**src/rtl/dot_product_engine.sv**
```systemverilog
// dot_product_engine: SRAM-backed vector dot product.
// Reads a 4-word descriptor {N, A, B, R} at DESC_BASE, then streams the
// element pairs A[i], B[i] and accumulates their signed products. The scalar
// result is written to R, and done is raised until enable drops.
// Optional build macro KICP_DOT_SATURATE_EN:
//   - products are kept at full 2*TYPE_BW width;
//   - the sum clamps to the signed TYPE_BW range;
//   - a sticky saturation flag is written to R+1.
module dot_product_engine #(
  parameter int                TYPE_BW   = 32,
  parameter int                ADDR_W    = 32,
  parameter logic [ADDR_W-1:0] DESC_BASE = '0,
  parameter int                LEN_W     = 16
) (
  input  logic               clk,
  input  logic               reset_n,
  input  logic               enable,
  output logic               done,
  output logic [1:0]         mem_operation,
  output logic [ADDR_W-1:0]  addr_o,
  output logic [TYPE_BW-1:0] data_o,
  input  logic [TYPE_BW-1:0] data_i,
  input  logic               mem_opdone
);

  typedef enum logic [2:0] {
    S_IDLE, S_DESC, S_RD_A, S_RD_B, S_MAC, S_WR, S_DONE
  } state_t;

  localparam logic [1:0] OP_NONE = 2'b00;
  localparam logic [1:0] OP_RD   = 2'b01;
  localparam logic [1:0] OP_WR   = 2'b11;

  state_t             state;
  // busy: a request is on the bus and its opdone has not arrived yet.
  // A cycle with busy low in an access state is the opdone-clear cycle;
  // the next request is issued on the edge that ends it.
  logic               busy;
  logic [1:0]         dcnt;
  logic [LEN_W-1:0]   n;
  logic [LEN_W-1:0]   idx;
  logic [LEN_W-1:0]   idx_nxt;
  logic [ADDR_W-1:0]  a_base;
  logic [ADDR_W-1:0]  b_base;
  logic [ADDR_W-1:0]  r_addr;
  logic [ADDR_W-1:0]  word_addr;
  logic [TYPE_BW-1:0] opa;
  logic [TYPE_BW-1:0] opb;
  logic [TYPE_BW-1:0] acc;
  logic [TYPE_BW-1:0] acc_nxt;

  assign idx_nxt   = idx + LEN_W'(1);
  assign word_addr = ADDR_W'(data_i);

`ifdef KICP_DOT_SATURATE_EN
  logic                 sat;     // sticky: some MAC of this run clamped
  logic                 wr_sel;  // 0: result word, 1: flag word at R+1
  logic                 ovf;
  logic [2*TYPE_BW-1:0] prod_full;
  logic [2*TYPE_BW:0]   sum_full;

  // Full-width signed MAC with clamp to the signed TYPE_BW range.
  // The operands are sign-extended by hand, so a plain unsigned multiply
  // and add give the exact two's-complement result.
  always_comb begin
    prod_full = {{TYPE_BW{opa[TYPE_BW-1]}}, opa} * {{TYPE_BW{opb[TYPE_BW-1]}}, opb};
    sum_full  = {{(TYPE_BW+1){acc[TYPE_BW-1]}}, acc} + {prod_full[2*TYPE_BW-1], prod_full};
    // The value fits in TYPE_BW only if every bit above the sign bit matches it.
    ovf       = (|sum_full[2*TYPE_BW:TYPE_BW-1]) && !(&sum_full[2*TYPE_BW:TYPE_BW-1]);
    acc_nxt   = sum_full[TYPE_BW-1:0];
    if (ovf)
      acc_nxt = sum_full[2*TYPE_BW] ? {1'b1, {(TYPE_BW-1){1'b0}}}
                                    : {1'b0, {(TYPE_BW-1){1'b1}}};
  end
`else
  // Wrapping MAC. The low TYPE_BW bits of a product are the same for signed
  // and unsigned operands, so a TYPE_BW-wide multiply is enough.
  assign acc_nxt = acc + opa * opb;
`endif

  // Control FSM. All bus outputs and done are registered here.
  always_ff @(posedge clk or negedge reset_n) begin
    if (!reset_n) begin
      state         <= S_IDLE;
      busy          <= 1'b0;
      done          <= 1'b0;
      mem_operation <= OP_NONE;
      addr_o        <= '0;
      data_o        <= '0;
      dcnt          <= '0;
      n             <= '0;
      idx           <= '0;
      a_base        <= '0;
      b_base        <= '0;
      r_addr        <= '0;
      opa           <= '0;
      opb           <= '0;
      acc           <= '0;
`ifdef KICP_DOT_SATURATE_EN
      sat           <= 1'b0;
      wr_sel        <= 1'b0;
`endif
    end else begin
      case (state)
        S_IDLE: begin
          done <= 1'b0;
          if (enable) begin
            // The first descriptor read goes out on this same edge.
            state         <= S_DESC;
            idx           <= '0;
            acc           <= '0;
            dcnt          <= '0;
            mem_operation <= OP_RD;
            addr_o        <= DESC_BASE;
            busy          <= 1'b1;
`ifdef KICP_DOT_SATURATE_EN
            sat           <= 1'b0;
            wr_sel        <= 1'b0;
`endif
          end
        end

        S_DONE: begin
          if (!enable) begin
            state <= S_IDLE;
            done  <= 1'b0;
          end
        end

        default: begin
          if (busy) begin
            // Hold the request until the controller completes it. This holds
            // even after an abort, because the request must still complete.
            if (mem_opdone) begin
              mem_operation <= OP_NONE;
              data_o        <= '0;
              busy          <= 1'b0;
              if (!enable) begin
                state <= S_IDLE;
              end else begin
                case (state)
                  S_DESC: begin
                    dcnt <= dcnt + 2'd1;
                    case (dcnt)
                      2'd0:    n      <= data_i[LEN_W-1:0];
                      2'd1:    a_base <= word_addr;
                      2'd2:    b_base <= word_addr;
                      default: begin
                        r_addr <= word_addr;
                        state  <= (n == '0) ? S_WR : S_RD_A;
                      end
                    endcase
                  end
                  S_RD_A: begin
                    opa   <= data_i;
                    state <= S_RD_B;
                  end
                  S_RD_B: begin
                    opb   <= data_i;
                    state <= S_MAC;
                  end
                  S_WR: begin
`ifdef KICP_DOT_SATURATE_EN
                    if (!wr_sel) begin
                      wr_sel <= 1'b1;
                    end else begin
                      state <= S_DONE;
                      done  <= 1'b1;
                    end
`else
                    state <= S_DONE;
                    done  <= 1'b1;
`endif
                  end
                  default: state <= S_IDLE;
                endcase
              end
            end
          end else if (!enable) begin
            // No request is outstanding, so the abort can take effect at once.
            state <= S_IDLE;
          end else begin
            case (state)
              S_DESC: begin
                mem_operation <= OP_RD;
                addr_o        <= DESC_BASE + ADDR_W'(dcnt);
                busy          <= 1'b1;
              end
              S_RD_A: begin
                mem_operation <= OP_RD;
                addr_o        <= a_base + ADDR_W'(idx);
                busy          <= 1'b1;
              end
              S_RD_B: begin
                mem_operation <= OP_RD;
                addr_o        <= b_base + ADDR_W'(idx);
                busy          <= 1'b1;
              end
              S_MAC: begin
                acc   <= acc_nxt;
                idx   <= idx_nxt;
                state <= (idx_nxt == n) ? S_WR : S_RD_A;
`ifdef KICP_DOT_SATURATE_EN
                if (ovf) sat <= 1'b1;
`endif
              end
              S_WR: begin
                mem_operation <= OP_WR;
                busy          <= 1'b1;
`ifdef KICP_DOT_SATURATE_EN
                addr_o        <= wr_sel ? r_addr + ADDR_W'(1) : r_addr;
                data_o        <= wr_sel ? {{(TYPE_BW-1){1'b0}}, sat} : acc;
`else
                addr_o        <= r_addr;
                data_o        <= acc;
`endif
              end
              default: state <= S_IDLE;
            endcase
          end
        end
      endcase
    end
  end

endmodule

```
**config.mk**
```make
export PLATFORM = asap7
export DESIGN_NAME = dot_product_engine
export DESIGN_NICKNAME = d
export VERILOG_FILES = /design/src/rtl/dot_product_engine.sv
export SDC_FILE = /design/constraint.sdc
export NUM_CORES = 2
export LEC_CHECK = 0
export ABC_CLOCK_PERIOD_IN_PS = 1675
export CAP_MARGIN = 30
export CELL_PAD_IN_SITES_DETAIL_PLACEMENT = 1
export CELL_PAD_IN_SITES_GLOBAL_PLACEMENT = 1
export CORE_AREA = 1 1 29.6 29.8
export CORNER = TC
export DETAILED_ROUTE_END_ITERATION = 10
export DIE_AREA = 0 0 30.6 30.8
export DONT_BUFFER_PORTS = 1
export PLACE_DENSITY_LB_ADDON = 0.05
export REMOVE_ABC_BUFFERS = 1
export SYNTH_ARGS = -nofsm -noshare
export SYNTH_HDL_FRONTEND = slang
export SYNTH_SLANG_ARGS = --single-unit
```
**constraint.sdc**
```tcl
# times in ps, capacitances in fF
create_clock -name clk -period 1675 [get_ports clk]
set_input_delay 167.5 -clock clk [delete_from_list [all_inputs] [get_ports clk]]
set_output_delay 167.5 -clock clk [all_outputs]
set_load 10 [all_outputs]
```
==> flow_summary.ini <==
[global_route]
grt_pass1_wl_um = 16700
grt_max_degree = 298
grt.overflow.total = 0
grt.total_usage_pct = 13.9
grt_pass1_vias = 29845

[cts]
root_buffer = BUFx8
ctsHtreeMaxLevel = 1
numCtsBuffers = 19
cts_tree = done
cts.sinks = 297
clock_latency_ps = 95
clk_pin_slew_ps = 19
hold_buffers = 0
cts_resized = 0
clockBufferDepth = 3
cts_setup_buffers = 0

[critical_path]
worst_setup_path_start_kind = flop
critPathMaxFanout = 20
cp.required_ps = 1737
crit_path_max_incr_delay_ps = 180
cp_slowest_cell = FAx1
endpoint_kind = flop
crit_arrival_ps = 1223
critPathKind = reg -> reg

[layout]
nFillCells = 6026
instances_no_fill = 4052
area_growth_syn_to_layout_pct = 3.64
fin_nets = 4238
antennaDiodeCount = 0
final_layout_size_suffix_gt1_share_pct = 18.9

[timing]
tightestPinTransition_ps = 261
rsz0062_at_grt = false
finalSetupViolCount = 0
fin_crit_ps = 1160
hold_viol = 0
tns_ps = 0
fmax_ghz = 0.862
slew_headroom_pct = 18.6
slew_viol_final = 0
setup_slack_ps = 515
finClkSkew_ps = 12.6
finalCritPeriodShare_pct = 69.3

[drt]
m4_length_um = 961
wl_per_cell_um = 2.66
drt.antenna.violating_nets = 0
wl_m3_um = 5950
top_layer = M7
vias = 29767
avgViaCountPerCell = 7.35
drc = 0
drt-initial-drc-count = 843
wl_m2_um = 3630
finalWirelength_um = 10800
drt_pass1_iterations = 4

[synthesis]
synth_most_common_cell = INVx1
ys_warn_count = 1
synth_top_area_cell = DFFASRHQNx1
ys_seq_area_share_pct = 24.8
synth_ff_type = DFFASRHQNx1
synth.top_cell.area_share_pct = 24.8
async_flop_share_pct = 100
synth_area_leaders = DFFASRHQNx1 25%, FAx1 19%, NOR2x1 13%, INVx1 6.9%, XNOR2x2 6.3%
ys_seq_elements = 297
syn_area_per_cell_um2 = 0.125
synth_area_um2 = 453
postSynthCellCount = 3634
ys_types = 46
yosys-top-cells-count = 720 x INVx1, 657 x NOR2x1, 428 x FAx1

[placement]
place.detailed.hpwl_um = 8250
port_buffers = 0
placed_cells = 4017
pre_cts_slack_ps = 525
gp_congestion = 0.594

[run]
maxCapViolations = 0

[floorplan]
num_rows = 106
dieWidth_um = 30.6
die_area_um2 = 942
die_h_um = 30.8
ios = 103
start_util_pct = 55.4
core-area_um2 = 818

[hold_path]
hp-class = in -> async

[run_status]
run_status = finished, final reports clean
==> state kept, by name, summed over array words and instances, names as in the netlist, 32 cells and up <==
| signal | count |
|---|---|
| opa | 32 |
| opb | 32 |
| r_addr | 32 |
| addr_o | 32 |
| data_o | 32 |
| b_base | 32 |
| a_base | 32 |
| acc | 32 |
==> worst max-delay path: cells and delay by family (launching register included) <==
| kind | cells | cell delay, ps |
|---|---|---|
| fa+ha+maj | 4 | 348 |
| compound gates | 9 | 256 |
| simple gates | 7 | 223 |
| flops | 1 | 108 |
| buf+inv | 3 | 95 |
| xor+xnor | 3 | 92 |
==> kinds of logic after synthesis <==
logic type,after synthesis,share of synthesized area [%]
adder cells (fa/ha/maj),470,20.5
XOR/XNOR,271,9.60
other,1,0.00965
flip-flops,297,24.8
buffers and inverters,944,10.7
AND/OR/NAND/NOR,1115,21.9
AO/OA/AOI/OAI,536,12.5
==> per-stage QoR <==
step           util (%)  cell area (µm²)  hold WS [ps]
6_report           57.4              470          46.4
5_1_grt            57.4              470          41.1
4_1_cts            57.3              469          45.3
3_5_place_dp       56.4              461          56.8
3_3_place_gp       56.4              461          56.5
2_1_floorplan         -              449          54.8
==> cell type report <==
| cell class | count | area [µm²] | share of cell area, % |
|---|---|---|---|
| Tie cell | 297 | 13.0 | 2.77 |
| Inverter | 722 | 31.6 | 6.73 |
| Sequential cell | 297 | 113 | 24.0 |
| Clock inverter | 6 | 1.15 | 0.245 |
| Multi-Input combinational cell | 2392 | 292 | 62.2 |
| Tap cell | 266 | 7.76 | 1.65 |
| Clock buffer | 27 | 6.81 | 1.45 |
| Timing Repair Buffer | 45 | 4.64 | 0.987 |
==> placed cells by master, fill, tap and decap left out, types with 21 or more instances in the layout <==
| master | n |
|---|---|
| OR3x1 | 102 |
| AO221x1 | 21 |
| AND3x1 | 46 |
| TIEHIx1 | 297 |
| XOR2x2 | 91 |
| AO21x1 | 287 |
| OAI21x1 | 68 |
| FAx1 | 428 |
| NAND2x1 | 49 |
| OAI22x1 | 26 |
| MAJx2 | 42 |
| DFFASRHQNx1 | 297 |
| NOR2x1 | 657 |
| OA21x2 | 66 |
| OR2x2 | 147 |
| AND2x2 | 73 |
| BUFx3 | 43 |
| XNOR2x2 | 177 |
| INVx1 | 720 |
==> metal layers <==
metal | GRT usage (%) | vias to the layer above
M1 | - | 10023
M2 | 30.9 | 17899
M3 | 31.8 | 1656
M4 | 2.36 | 185
M5 | 2.01 | 2
M6 | 0 | 2
M7 | 0.0876 | -
==> final timing paths <==
path,cells past startpoint,slack [ps],from,endpoint
worst max-delay path,26,515,opa[2],acc[30]
worst min-delay path,0,46,reset_n,mem_operation[0]
worst max register to register,26,515,opa[2],acc[30]
worst min register to register,1,56,data_o[28],data_o[28]
max in group asynchronous,1,1501,reset_n,opa[19]
min in group clk,1,56,data_o[28],data_o[28]
Power is not shown: default switching activity piles up to over one toggle a cycle in this logic, so the estimate is an artifact.
